File: src/rtl/vga_pkg.sv
// vga_pkg: shared 640x480@60 timing constants and the coordinate type.
package vga_pkg;
   typedef logic [9:0] coord_t;
   localparam int unsigned H_VISIBLE = 640;
   localparam int unsigned H_FRONT   = 16;
   localparam int unsigned H_SYNC    = 96;
   localparam int unsigned H_BACK    = 48;
   localparam int unsigned H_TOTAL   = H_VISIBLE + H_FRONT + H_SYNC + H_BACK;
   localparam int unsigned V_VISIBLE = 480;
   localparam int unsigned V_FRONT   = 10;
   localparam int unsigned V_SYNC    = 2;
   localparam int unsigned V_BACK    = 33;
   localparam int unsigned V_TOTAL   = V_VISIBLE + V_FRONT + V_SYNC + V_BACK;
endpackage

File: src/rtl/vga_timing_gen_if.sv
// vga_timing_gen_if: raster coordinates, syncs, blanking and frame strobes.
interface vga_timing_gen_if;
   import vga_pkg::*;
   logic        hs;
   logic        vs;
   logic        blank;
   coord_t      DrawX;
   coord_t      DrawY;
   logic        frame_start;
   logic        vblank_start;
   logic [15:0] frame_count;
   modport master (output hs, vs, blank, DrawX, DrawY, frame_start, vblank_start, frame_count);
   modport slave  (input  hs, vs, blank, DrawX, DrawY, frame_start, vblank_start, frame_count);
endinterface

File: src/rtl/wrap_counter.sv
// wrap_counter: modulo-MOD counter with enable; exposes its next value for aligned decode.
module wrap_counter
   import vga_pkg::*;
#(
   parameter int unsigned MOD = 800,
   parameter int unsigned RST = MOD - 1
) (
   input  logic   clk,
   input  logic   rst_n,
   input  logic   en_i,
   output coord_t cnt_o,
   output coord_t cnt_d_o,
   output logic   wrap_o
);
   coord_t cnt_q, cnt_d;
   always_comb begin
      wrap_o = en_i && cnt_q == coord_t'(MOD - 1);
      cnt_d  = wrap_o ? '0 : en_i ? cnt_q + 10'd1 : cnt_q;
   end
   always_ff @(posedge clk or negedge rst_n)
      if (!rst_n) cnt_q <= coord_t'(RST);
      else cnt_q <= cnt_d;
   assign cnt_o   = cnt_q;
   assign cnt_d_o = cnt_d;
endmodule

File: src/rtl/vga_timing_gen.sv
// vga_timing_gen: VGA raster timing; every registered output is decoded from the
// next counter values so it lines up with the DrawX/DrawY it describes.
module vga_timing_gen #(
   parameter int unsigned H_VISIBLE = vga_pkg::H_VISIBLE,
   parameter int unsigned H_FRONT   = vga_pkg::H_FRONT,
   parameter int unsigned H_SYNC    = vga_pkg::H_SYNC,
   parameter int unsigned H_BACK    = vga_pkg::H_BACK,
   parameter int unsigned V_VISIBLE = vga_pkg::V_VISIBLE,
   parameter int unsigned V_FRONT   = vga_pkg::V_FRONT,
   parameter int unsigned V_SYNC    = vga_pkg::V_SYNC,
   parameter int unsigned V_BACK    = vga_pkg::V_BACK
) (
   input  logic             vga_clk,
   input  logic             reset_n,
   vga_timing_gen_if.master vga
);
   import vga_pkg::*;
   localparam int unsigned HT = H_VISIBLE + H_FRONT + H_SYNC + H_BACK;
   localparam int unsigned VT = V_VISIBLE + V_FRONT + V_SYNC + V_BACK;
   localparam coord_t HV  = coord_t'(H_VISIBLE);
   localparam coord_t HS0 = coord_t'(H_VISIBLE + H_FRONT);
   localparam coord_t HS1 = coord_t'(H_VISIBLE + H_FRONT + H_SYNC);
   localparam coord_t VV  = coord_t'(V_VISIBLE);
   localparam coord_t VS0 = coord_t'(V_VISIBLE + V_FRONT);
   localparam coord_t VS1 = coord_t'(V_VISIBLE + V_FRONT + V_SYNC);
   if (HT > 1024 || VT > 1024) begin : g_size_chk
      $error("vga_timing_gen: H_TOTAL and V_TOTAL must each be <= 1024");
   end
   coord_t      hc, vc, hc_d, vc_d;
   logic        h_wrap, v_wrap;
   logic        hs_q, vs_q, blank_q, fs_q, vbs_q;
   logic        hs_d, vs_d, blank_d, vbs_d;
   logic [15:0] fc_q;
   wrap_counter #(.MOD(HT)) u_h (
      .clk(vga_clk), .rst_n(reset_n), .en_i(1'b1),
      .cnt_o(hc), .cnt_d_o(hc_d), .wrap_o(h_wrap)
   );
   wrap_counter #(.MOD(VT)) u_v (
      .clk(vga_clk), .rst_n(reset_n), .en_i(h_wrap),
      .cnt_o(vc), .cnt_d_o(vc_d), .wrap_o(v_wrap)
   );
   // v_wrap already implies h_wrap, so it alone means the next position is (0,0)
   always_comb begin
      hs_d    = !(hc_d >= HS0 && hc_d < HS1);
      vs_d    = !(vc_d >= VS0 && vc_d < VS1);
      blank_d = hc_d < HV && vc_d < VV;
      vbs_d   = hc_d == '0 && vc_d == VV;
   end
   always_ff @(posedge vga_clk or negedge reset_n)
      if (!reset_n) begin
         hs_q    <= 1'b1;
         vs_q    <= 1'b1;
         blank_q <= 1'b0;
         fs_q    <= 1'b0;
         vbs_q   <= 1'b0;
         fc_q    <= '0;
      end else begin
         hs_q    <= hs_d;
         vs_q    <= vs_d;
         blank_q <= blank_d;
         fs_q    <= v_wrap;
         vbs_q   <= vbs_d;
         fc_q    <= fc_q + 16'(v_wrap);
      end
   assign vga.DrawX        = hc;
   assign vga.DrawY        = vc;
   assign vga.hs           = hs_q;
   assign vga.vs           = vs_q;
   assign vga.blank        = blank_q;
   assign vga.frame_start  = fs_q;
   assign vga.vblank_start = vbs_q;
   assign vga.frame_count  = fc_q;
endmodule

File: src/flat_wrapper.sv
// flat-port wrapper written by rule: the top's interface ports become plain ports
module vga_timing_gen_flat import vga_pkg::*;
#(
   parameter int unsigned H_VISIBLE = vga_pkg::H_VISIBLE,
   parameter int unsigned H_FRONT   = vga_pkg::H_FRONT,
   parameter int unsigned H_SYNC    = vga_pkg::H_SYNC,
   parameter int unsigned H_BACK    = vga_pkg::H_BACK,
   parameter int unsigned V_VISIBLE = vga_pkg::V_VISIBLE,
   parameter int unsigned V_FRONT   = vga_pkg::V_FRONT,
   parameter int unsigned V_SYNC    = vga_pkg::V_SYNC,
   parameter int unsigned V_BACK    = vga_pkg::V_BACK
)
  (vga_clk, reset_n, vga_hs, vga_vs, vga_blank, vga_DrawX, vga_DrawY, vga_frame_start, vga_vblank_start, vga_frame_count);
  vga_timing_gen_if vga_i ();
  input  logic vga_clk;
  input  logic reset_n;
  output wire logic [$bits(vga_i.hs)-1:0] vga_hs;
  output wire logic [$bits(vga_i.vs)-1:0] vga_vs;
  output wire logic [$bits(vga_i.blank)-1:0] vga_blank;
  output wire logic [$bits(vga_i.DrawX)-1:0] vga_DrawX;
  output wire logic [$bits(vga_i.DrawY)-1:0] vga_DrawY;
  output wire logic [$bits(vga_i.frame_start)-1:0] vga_frame_start;
  output wire logic [$bits(vga_i.vblank_start)-1:0] vga_vblank_start;
  output wire logic [$bits(vga_i.frame_count)-1:0] vga_frame_count;
  assign vga_hs = vga_i.hs;
  assign vga_vs = vga_i.vs;
  assign vga_blank = vga_i.blank;
  assign vga_DrawX = vga_i.DrawX;
  assign vga_DrawY = vga_i.DrawY;
  assign vga_frame_start = vga_i.frame_start;
  assign vga_vblank_start = vga_i.vblank_start;
  assign vga_frame_count = vga_i.frame_count;
  vga_timing_gen #(.H_VISIBLE(H_VISIBLE), .H_FRONT(H_FRONT), .H_SYNC(H_SYNC), .H_BACK(H_BACK), .V_VISIBLE(V_VISIBLE), .V_FRONT(V_FRONT), .V_SYNC(V_SYNC), .V_BACK(V_BACK)) u_core (.vga_clk(vga_clk), .reset_n(reset_n), .vga(vga_i));
endmodule
File: config.mk
export PLATFORM = asap7
export DESIGN_NAME = vga_timing_gen_flat
export DESIGN_NICKNAME = d
export VERILOG_FILES = /design/src/rtl/vga_pkg.sv /design/src/rtl/vga_timing_gen_if.sv /design/src/rtl/wrap_counter.sv /design/src/rtl/vga_timing_gen.sv /design/src/flat_wrapper.sv
export SDC_FILE = /design/constraint.sdc
export NUM_CORES = 1
export LEC_CHECK = 0
export ABC_CLOCK_PERIOD_IN_PS = 610
export BUFFER_PORTS_ARGS = -buffer_cell BUFx2_ASAP7_75t_R
export CORE_MARGIN = 1.2
export CORE_UTILIZATION = 35
export CORNER = TC
export CTS_CLUSTER_DIAMETER = 5
export DETAILED_ROUTE_END_ITERATION = 16
export GPL_ROUTABILITY_DRIVEN = 1
export PLACE_DENSITY = 0.57
export SLEW_MARGIN = 20
export SYNTH_ARGS = -nofsm -noshare
export SYNTH_HDL_FRONTEND = slang
export SYNTH_SLANG_ARGS = --single-unit
File: constraint.sdc
# times in ps, capacitances in fF
create_clock -name vga_clk -period 610 [get_ports vga_clk]
set_clock_uncertainty 20 [all_clocks]
set_input_delay 61 -clock vga_clk [delete_from_list [all_inputs] [get_ports vga_clk]]
set_output_delay 61 -clock vga_clk [all_outputs]
set_load 2 [all_outputs]
==> impl_metrics.yaml, run 1 <==
detailed_routing:
  drtPass1Iterations: 2
  via_count: 2266
  route.m4.wl_microns: 50
  vias_per_cell: 6.04
  routed_wirelength_microns: 610
  routed-wl-m3_microns: 279
  drcViolationCount: 0
  route.detailed.wl_per_inst_microns: 1.63
  drtAntennaViolNets: 0
  wl_m2_microns: 259
  detailedRoute.firstIterationViolations: 37
setup_path:
  cp_startpoint_kind: "flop"
  cpMostUsedCell: "OR5x1_ASAP7_75t_R"
  crit_path_cell_trace: "OR5x1 > OR5x1 > OR5x1 > XNOR2x2"
  endpoint_class_of_the_critical_path: "flop"
  critPathMaxFanout: 15
  slowest_stage: "OR5x1_ASAP7_75t_R"
  critical_path.max_stage_delay_ps: 99
  crit_type: "reg2reg"
  arrival_ps: 435
  worst-endpoint-required_ps: 631
clock_network:
  clock_tree_from_tritoncts: "built"
  cts.htree.levels: 2
  clock_sinks: 41
  number_of_buffers_inserted_during_clock_tree_synthesis: 5
  cts.clk_slew.worst_paths_ps: 42
  clockBufferDepth: 2
  post_cts.repair.setup_buffers: 0
  cts-root-buf: "BUFx2_ASAP7_75t_R"
  hold_buffers: 0
  post_cts.resized_instances: 0
  clock_latency_ps: 56
sta:
  final-max-slew-violation-count: 0
  slew_at_the_pin_with_the_worst_max_slew_slack_ps: 199
  final_total_negative_setup_slack_ps: 0
  max_freq_ghz: 2.42
  fin_crit_sh: 0.679
  hold_viol_final: 0
  timing.slew.headroom: 0.377
  timing.final.setup_violations: 0
  post-route-min-period_ps: 414
  unrepaired_setup_endpoints_after_global_routing: "no"
logic_synthesis:
  postSynth.asyncResetShare: 1.00
  synth_largest_type_area_fraction: 0.477
  avgSynthCellArea_sq_um: 0.146
  syn_area_sq_um: 32.6
  synthDistinctLibCells: 28
  synth.yosys.seq_area_share: 0.477
  synthesis.yosys.warnings: 1
  synth.top_cells.by_area: "DFFASRHQNx1_ASAP7_75t_R, XNOR2x2_ASAP7_75t_R, INVx1_ASAP7_75t_R, OR4x1_ASAP7_75t_R, OR5x1_ASAP7_75t_R"
  synth_ff_type: "DFFASRHQNx1_ASAP7_75t_R"
  synth_top_area_cell: "DFFASRHQNx1_ASAP7_75t_R"
  synthesis.instances: 223
  synth-seq-cells: 41
die:
  dieHeight_microns: 12.0
  initial_utilization: 0.361
  std_cell_rows: 35
  die-width_microns: 12.0
  design.portCount: 43
  dieArea_sq_um: 145
  placeableCoreArea_sq_um: 90.3
finish:
  final_layout_size_suffix_gt1_frac: 0.311
  layout.cells.most_common: "BUFx2_ASAP7_75t_R"
  n_antenna_cell: 0
  syn_to_final_growth_pct: 21.5
  nNetsFinal: 306
  final_area_sq_um: 39.6
  stdcell_count: 375
  mostFrequentLayoutCells: "BUFx2_ASAP7_75t_R, INVx1_ASAP7_75t_R, DFFASRHQNx1_ASAP7_75t_R, TIEHIx1_ASAP7_75t_R, XNOR2x2_ASAP7_75t_R"
global_route:
  grt_pass1_vias: 2069
  grt_first_pass_wirelength_microns: 1010
  grt_max_degree: 42
  grt-ovfl-total: 0
  gr-usage-all-layers: 0.0527
placed_design:
  io_buffers: 42
  gpl.final_weighted_congestion: 0.520
  post-dp-hpwl_microns: 467
  detailed_place.area_sq_um: 38.8
  place.detailed.instances: 367
pwr:
  power_density_over_the_cells_nw_per_um2: 2410
  power.ir.vdd_worst_uv: 932
  p_leak_nw: 30.8
worst_hold_path:
  hold_path_class: "in2async"
status:
  result_of_the_run: "finished clean"
run:
  max-cap-violations: 0
## worst paths after layout
path                                           from                    endpoint  slack [ps]  cells after the start
worst max-delay path            u_core.u_h.cnt_o[4]  u_core.vga.frame_count[10]         196                      4
worst min-delay path                        reset_n   u_core.vga.frame_count[5]          20                      1
worst max register to register  u_core.u_h.cnt_o[4]  u_core.vga.frame_count[10]         196                      4
worst min register to register  u_core.u_h.cnt_o[0]         u_core.u_h.cnt_o[0]          40                      0
max in group asynchronous                   reset_n         u_core.u_v.cnt_o[9]         466                      1
min in group vga_clk            u_core.u_h.cnt_o[0]         u_core.u_h.cnt_o[0]          40                      0
## kinds of logic after synthesis
family,Yosys count,share of synthesized area
buf+inv,54,0.0805
other cells,1,0.00134
compound gates,22,0.0792
xor+xnor,24,0.118
simple gates,81,0.244
flops,41,0.477
## flip-flops by register name, summed over array words and instances, names as in the netlist
| register | flops |
|---|---|
| u_core.u_h.cnt_o | 10 |
| u_core.u_v.cnt_o | 10 |
| u_core.vga.blank | 1 |
| u_core.vga.frame_count | 16 |
| u_core.vga.frame_start | 1 |
| u_core.vga.hs | 1 |
| u_core.vga.vblank_start | 1 |
| u_core.vga.vs | 1 |
## per-layer routing
layer,vias to the layer above,part of all wire,global-route usage
M1,868,-,-
M2,1258,0.42,0.126
M3,114,0.46,0.0970
M4,26,0.082,0.0195
M5,0,0.036,0.0162
M6,0,0,0
M7,-,0,0
## per-stage QoR
| step | setup slack, ps | hold slack [ps] | power (mW) | util |
|---|---|---|---|---|
| 5_1_grt | 185 | 22.8 | 0.0999 | 0.438 |
| 4_1_cts | 198 | 21.4 | 0.0969 | 0.438 |
| 6_report | 196 | 19.6 | 0.0956 | 0.438 |
| 3_5_place_dp | 206 | 40.3 | 0.0513 | 0.430 |
| 3_3_place_gp | 209 | 39.2 | 0.0513 | 0.430 |
| 2_1_floorplan | 249 | 14.3 | 0.0494 | - |
## Yosys cell counts, drive strengths merged, types with 2 or more instances
library cell and n:
OA211 4, DFFASRHQN 41, OR2 5, NAND2 4, OR3 13, AND2 5, BUF 8, XNOR2 23
AND4 3, OA21 5, AO21 5, AOI21 2, OR5 13, NOR2 15, INV 46, AND3 3
OR4 16, OAI21 2, AND5 2
## critical path, delay by kind of cell (launching register included)
family,cells,cell delay [ps]
xor gates and xnor gates,1,31
and+or+nand+nor,3,253
DFF,1,92
## layout make-up
| type | instances | area, sq um |
|---|---|---|
| Clock buffer | 6 | 0.569 |
| Clock inverter | 2 | 0.204 |
| Fill cell | 500 | 50.7 |
| Inverter | 46 | 2.01 |
| Multi-Input combinational cell | 127 | 14.4 |
| Sequential cell | 41 | 15.5 |
| Tap cell | 70 | 2.04 |
| Tie cell | 41 | 1.79 |
| Timing Repair Buffer | 42 | 3.06 |
## power breakdown
| part | switching (mW) | internal [mW] |
|---|---|---|
| logic | 0.00331 | 0.0000919 |
| clock network | 0.0288 | 0.0174 |
| registers | 0 | 0.0459 |
Note: power is estimated with default switching activity, not from simulation.
==> run 2, diff against run 1 <==
- ABC_CLOCK_PERIOD_IN_PS: 610 -> 410
- clock period: 610 -> 410 ps (I/O delays scaled with it)
==> run 2 against run 1 <==
Against the previous run:
- the run now ends with hold timing unresolved
- clock power increased by 38%
- sequential power increased by 49%
- non-clock buffer count increased by 6
- sequential share of layout area decreased by 0.44 points
- first-iteration DRC count increased by 19%
- combinational power increased by 51%
- total power increased by 43%
- global-route usage increased by 0.14 points
- maximum frequency increased by 11%
- critical path depth increased by 1
==> impl_metrics.yaml, run 2 (synthesized netlist as in run 1, its figures left out) <==
sta:
  hold_viol_final: 3
  final-max-slew-violation-count: 0
  post-route-min-period_ps: 374
  fin_hold_ws_ps: -1.92
  fin_crit_sh: 0.913
  max_freq_ghz: 2.67
  unrepaired_setup_endpoints_after_global_routing: "no"
  final_total_negative_setup_slack_ps: 0
  timing.final.setup_violations: 0
  timing.slew.headroom: 0.340
  slew_at_the_pin_with_the_worst_max_slew_slack_ps: 211
die:
  die-width_microns: 12.0
  dieHeight_microns: 12.0
  design.portCount: 43
  initial_utilization: 0.361
  placeableCoreArea_sq_um: 90.3
  dieArea_sq_um: 145
  std_cell_rows: 35
clock_network:
  number_of_buffers_inserted_during_clock_tree_synthesis: 5
  cts-root-buf: "BUFx2_ASAP7_75t_R"
  post_cts.repair.setup_buffers: 0
  clock_tree_from_tritoncts: "built"
  cts.clk_slew.worst_paths_ps: 40
  clock_sinks: 41
  clock_latency_ps: 56
  cts.htree.levels: 2
  post_cts.resized_instances: 0
  clockBufferDepth: 2
  hold_buffers: 0
setup_path:
  worst-endpoint-required_ps: 431
  cp_startpoint_kind: "flop"
  crit-reg2reg-launch: "u_core.u_v.cnt_o[0]"
  arrival_ps: 395
  critPathMaxFanout: 15
  crit_type: "reg2reg"
  reg2reg_setup_slack_ps: 36
  endpoint_class_of_the_critical_path: "flop"
  critical_path.reg2reg.endpoint: "u_core.vga.frame_count[12]"
  worst-r2r-cell-count: 5
placed_design:
  gpl.final_weighted_congestion: 0.517
  post-dp-hpwl_microns: 479
  io_buffers: 42
pwr:
  swShare: 0.334
  p_leak_nw: 31.8
  cellInternalPower_mw: 0.0914
  power_density_over_the_cells_nw_per_um2: 3430
  combPwrFrac: 0.038
  power.ir.vdd_worst_uv: 1380
  power.switching_mw: 0.0458
  share_seq_of_total_power: 0.499
  power.clock.fraction: 0.464
detailed_routing:
  drtPass1Iterations: 4
  via_count: 2342
  route.m4.wl_microns: 59
  detailedRoute.firstIterationViolations: 44
  wl_m2_microns: 256
  route.detailed.wl_per_inst_microns: 1.66
  routed_wirelength_microns: 633
  drcViolationCount: 0
  drtAntennaViolNets: 0
  vias_per_cell: 6.15
  routed-wl-m3_microns: 293
global_route:
  grt_pass1_vias: 2158
  grt-ovfl-total: 0
  grt_first_pass_wirelength_microns: 1040
  grt_max_degree: 42
  gr-usage-all-layers: 0.0541
finish:
  num-fill-cells: 493
  n_antenna_cell: 0
  syn_to_final_growth_pct: 22.9
  nNetsFinal: 312
  multiInputGateArea_sq_um: 14.4
  layout.area.seq_sq_um: 15.5
  largest_register_ffs: 16
  layout.cells.most_common: "BUFx2_ASAP7_75t_R"
  mostFrequentLayoutCells: "BUFx2_ASAP7_75t_R, INVx1_ASAP7_75t_R, DFFASRHQNx1_ASAP7_75t_R, TIEHIx1_ASAP7_75t_R, XNOR2x2_ASAP7_75t_R"
  final_layout_size_suffix_gt1_frac: 0.325
worst_hold_path:
  hold_path_class: "in2async"
status:
  violations: "hold timing"
  result_of_the_run: "complete, but fails checks"
run:
  max-cap-violations: 0
## run 2: cell count changes in the layout (fill, tap and decap cells not counted)
cell | previous run | this run
BUFx3_ASAP7_75t_R | 0 | 6
INVx5_ASAP7_75t_R | 2 | 0
BUFx10_ASAP7_75t_R | 1 | 0
BUFx8_ASAP7_75t_R | 0 | 1
INVx3_ASAP7_75t_R | 0 | 1
INVx4_ASAP7_75t_R | 0 | 1
## run 2: per-stage QoR
stage               cell area [sq um]  total power, mW  std cells  worst slack [ps]   util
finish                           40.1            0.137        381              35.6  0.443
global route                     40.1            0.143        381              29.3  0.443
CTS                              40.1            0.139        381              40.0  0.443
detailed placement               39.4           0.0763        373              47.8  0.436
global placement                 39.4           0.0763        373              50.8  0.436
floorplan                        34.3           0.0736        263              49.2      -
## run 2: power groups by stage
stage | registers (mW) | logic, mW | clock network, mW
floorplan | 0.0711 | 0.00242 | 0
CTS | 0.0684 | 0.00514 | 0.0650
detailed placement | 0.0711 | 0.00516 | 0
finish | 0.0684 | 0.00517 | 0.0636
global placement | 0.0711 | 0.00514 | 0
global route | 0.0683 | 0.00577 | 0.0694
## run 2: cell type report
cell class | count | share of cell area
Inverter | 46 | 0.0502
Sequential cell | 41 | 0.388
Timing Repair Buffer | 48 | 0.0896
Tie cell | 41 | 0.0448
Clock buffer | 6 | 0.0135
Multi-Input combinational cell | 127 | 0.359
Clock inverter | 2 | 0.00400
Tap cell | 70 | 0.0510
## run 2: critical path, cell delays in order (launching register included)
cell                     delay [ps]
DFFASRHQNx1_ASAP7_75t_R          85
INVx1_ASAP7_75t_R                23
OR5x1_ASAP7_75t_R                50
OR5x1_ASAP7_75t_R                88
OR5x1_ASAP7_75t_R                59
XNOR2x2_ASAP7_75t_R              30
## run 2: worst max path at each step
stage	startpoint	to	slack, ps	cells after the start
after detailed placement	u_core.u_v.cnt_o[0]	u_core.vga.frame_count[13]	48	5
final	u_core.u_v.cnt_o[0]	u_core.vga.frame_count[12]	36	5
after global placement	u_core.u_v.cnt_o[0]	u_core.vga.frame_count[13]	51	5
after CTS	u_core.u_v.cnt_o[0]	u_core.vga.frame_count[13]	40	5
after global routing	u_core.u_v.cnt_o[0]	u_core.vga.frame_count[12]	29	5
after floorplan	u_core.u_v.cnt_o[3]	u_core.vga.frame_count[15]	49	6
## run 2: per-layer routing
| layer | global-route usage | share of wire |
|---|---|---|
| M2 | 0.121 | 0.40 |
| M7 | 0 | 0 |
| M5 | 0.0192 | 0.036 |
| M4 | 0.0246 | 0.093 |
| M6 | 0 | 0 |
| M3 | 0.101 | 0.46 |
==> run 3, diff against run 2 <==
- ABC_AREA: unset -> 1
- PLACE_DENSITY: 0.57 -> 0.56
- SLEW_MARGIN: 20 -> unset
==> run 3 against run 2 <==
Against the previous run:
- the flow now finishes without violations
- flip-flop and latch count is the same
- design area is 10% higher
- via count is 2.4% lower
- total power down 2.1%
- critical path type unchanged
==> impl_metrics.yaml, run 3 <==
setup_path:
  cp_startpoint_kind: "flop"
  crit_type: "reg2reg"
  crit_path_cell_trace: "NOR2x2 > NAND2x2 > INVx1 > NAND3x1 > NOR2x1 > NAND2x1 > NOR2x1 > NAND2x1 > OAI21x1 > NAND2x1"
  critPathMaxFanout: 5
  path_buf_inv: 1
  endpoint_class_of_the_critical_path: "flop"
  worstSetupPathDepth: 10
  cpMostUsedCell: "NAND2x1_ASAP7_75t_R"
  critical_path.max_stage_delay_ps: 84
  worst-r2r-cell-count: 10
  arrival_ps: 374
  cp_top_family: "simple AND/OR/NAND/NOR gates"
  worst-endpoint-required_ps: 427
  slowest_stage: "DFFASRHQNx1_ASAP7_75t_R"
logic_synthesis:
  avgSynthCellArea_sq_um: 0.139
  synth_largest_type_area_fraction: 0.427
  synthDistinctLibCells: 22
  synth_top_area_cell: "DFFASRHQNx1_ASAP7_75t_R"
  synth.yosys.seq_area_share: 0.427
  synth.top_cells.by_area: "DFFASRHQNx1_ASAP7_75t_R, XOR2x2_ASAP7_75t_R, NAND2x1_ASAP7_75t_R, NAND3x1_ASAP7_75t_R, NOR2x1_ASAP7_75t_R"
  synthesis.instances: 261
  postSynth.asyncResetShare: 1.00
  synth.most_common_cell: "INVx1_ASAP7_75t_R"
  synthesis.yosys.warnings: 1
  synth_ff_type: "DFFASRHQNx1_ASAP7_75t_R"
  synth-seq-cells: 41
  synth_commonest_cells: "INVx1_ASAP7_75t_R, DFFASRHQNx1_ASAP7_75t_R, NAND2x1_ASAP7_75t_R"
  syn_area_sq_um: 36.4
sta:
  final-max-slew-violation-count: 0
  max_freq_ghz: 2.80
  final_total_negative_setup_slack_ps: 0
  fin_crit_sh: 0.872
  timing.final.setup_violations: 0
  slew_at_the_pin_with_the_worst_max_slew_slack_ps: 183
  hold_viol_final: 0
  unrepaired_setup_endpoints_after_global_routing: "no"
  post-route-min-period_ps: 358
  timing.slew.headroom: 0.429
clock_network:
  hold_buffers: 1
  clock_latency_ps: 55
  post_cts.repair.setup_buffers: 0
  post_cts.resized_instances: 0
  clockBufferDepth: 2
  number_of_buffers_inserted_during_clock_tree_synthesis: 5
  cts.clk_slew.worst_paths_ps: 38
  clock_sinks: 41
  cts.htree.levels: 2
  cts-root-buf: "BUFx2_ASAP7_75t_R"
  clock_tree_from_tritoncts: "built"
finish:
  multiInputGateArea_sq_um: 18.1
  largest_register_ffs: 16
  mostFrequentLayoutCells: "INVx1_ASAP7_75t_R, BUFx2_ASAP7_75t_R, DFFASRHQNx1_ASAP7_75t_R, TIEHIx1_ASAP7_75t_R, NAND2x1_ASAP7_75t_R"
  layout.cells.most_common: "INVx1_ASAP7_75t_R"
  n_antenna_cell: 0
  num-fill-cells: 587
  nNetsFinal: 354
  layout.area.seq_sq_um: 15.5
  syn_to_final_growth_pct: 21.3
  final_layout_size_suffix_gt1_frac: 0.278
  stdcell_count: 426
die:
  placeableCoreArea_sq_um: 101
  dieArea_sq_um: 159
  initial_utilization: 0.360
  dieHeight_microns: 12.6
  die-width_microns: 12.6
  std_cell_rows: 37
  design.portCount: 43
status:
  result_of_the_run: "finished clean"
detailed_routing:
  drtAntennaViolNets: 0
  drtPass1Iterations: 3
  via_count: 2285
  detailedRoute.firstIterationViolations: 38
  route.detailed.wl_per_inst_microns: 1.53
  routed_wirelength_microns: 651
  vias_per_cell: 5.36
  drcViolationCount: 0
pwr:
  power_density_over_the_cells_nw_per_um2: 3040
  p_leak_nw: 33.2
  power.ir.vdd_worst_uv: 1290
placed_design:
  io_buffers: 42
  post-dp-hpwl_microns: 524
  gpl.final_weighted_congestion: 0.503
  place.detailed.instances: 418
global_route:
  gr-usage-all-layers: 0.0521
  grt-ovfl-total: 0
  grt_pass1_vias: 2291
  grt_max_degree: 35
  grt_first_pass_wirelength_microns: 1090
worst_hold_path:
  hold_path_class: "in2async"
run:
  max-cap-violations: 0
[run 3: power by group]
| group | total (mW) | internal, mW | switching (mW) |
|---|---|---|---|
| Clock | 0.0602 | 0.0219 | 0.0383 |
| Combinational | 0.00561 | 0.000447 | 0.00513 |
| Sequential | 0.0685 | 0.0684 | 0 |
| Total | 0.134 | 0.0907 | 0.0435 |
[run 3: worst register-to-register path, stage by stage (launching register included)]
cell	delay, ps
DFFASRHQNx1_ASAP7_75t_R	84
NOR2x2_ASAP7_75t_R	29
NAND2x2_ASAP7_75t_R	28
INVx1_ASAP7_75t_R	15
NAND3x1_ASAP7_75t_R	19
NOR2x1_ASAP7_75t_R	25
NAND2x1_ASAP7_75t_R	34
NOR2x1_ASAP7_75t_R	36
NAND2x1_ASAP7_75t_R	21
OAI21x1_ASAP7_75t_R	13
NAND2x1_ASAP7_75t_R	15
[run 3: path summary, 6_finish.rpt]
kind | start | to | slack [ps]
setup / recovery | u_core.u_h.cnt_o[0] | u_core.vga.frame_count[8] | 52
hold / removal | reset_n | u_core.vga.frame_count[8] | 8
setup reg to reg | u_core.u_h.cnt_o[0] | u_core.vga.frame_count[8] | 52
hold reg to reg | u_core.u_h.cnt_o[0] | u_core.u_h.cnt_o[0] | 40
max in group asynchronous | reset_n | u_core.vga.frame_count[9] | 272
min in group vga_clk | u_core.u_h.cnt_o[0] | u_core.u_h.cnt_o[0] | 40
[run 3: kinds of logic after synthesis]
kind of cell    after synthesis  synth area share
simple gates                123             0.359
buf+inv                      61            0.0742
flops                        41             0.427
xor+xnor                     22            0.0970
compound gates               13            0.0409
other cells                   1           0.00120
[run 3: layout make-up]
| class | instances | area share |
|---|---|---|
| Sequential cell | 41 | 0.352 |
| Tie cell | 41 | 0.0406 |
| Tap cell | 74 | 0.0489 |
| Clock inverter | 1 | 0.00198 |
| Multi-Input combinational cell | 158 | 0.410 |
| Clock buffer | 6 | 0.0122 |
| Inverter | 61 | 0.0611 |
| Timing Repair Buffer | 44 | 0.0730 |
[run 3: routing by layer]
metal	track usage	routed length, microns	vias up
M2	0.117	271	1263
M6	0	0	0
M3	0.104	319	83
M4	0.0201	43	24
M5	0.0132	16	0
M7	0	0	-
M1	-	-	915
[run 3: stage by stage]
step           cell area, sq um   util  hold slack, ps  setup slack, ps  power (mW)
3_5_place_dp               43.4  0.430            39.7             55.9      0.0766
4_1_cts                    44.1  0.437            9.76             51.5       0.137
6_report                   44.1  0.437            8.25             52.4       0.134
5_1_grt                    44.1  0.437            10.2             34.3       0.141
2_1_floorplan              38.1      -           -5.67             80.7      0.0736
3_3_place_gp               43.4  0.430            37.9             61.9      0.0766
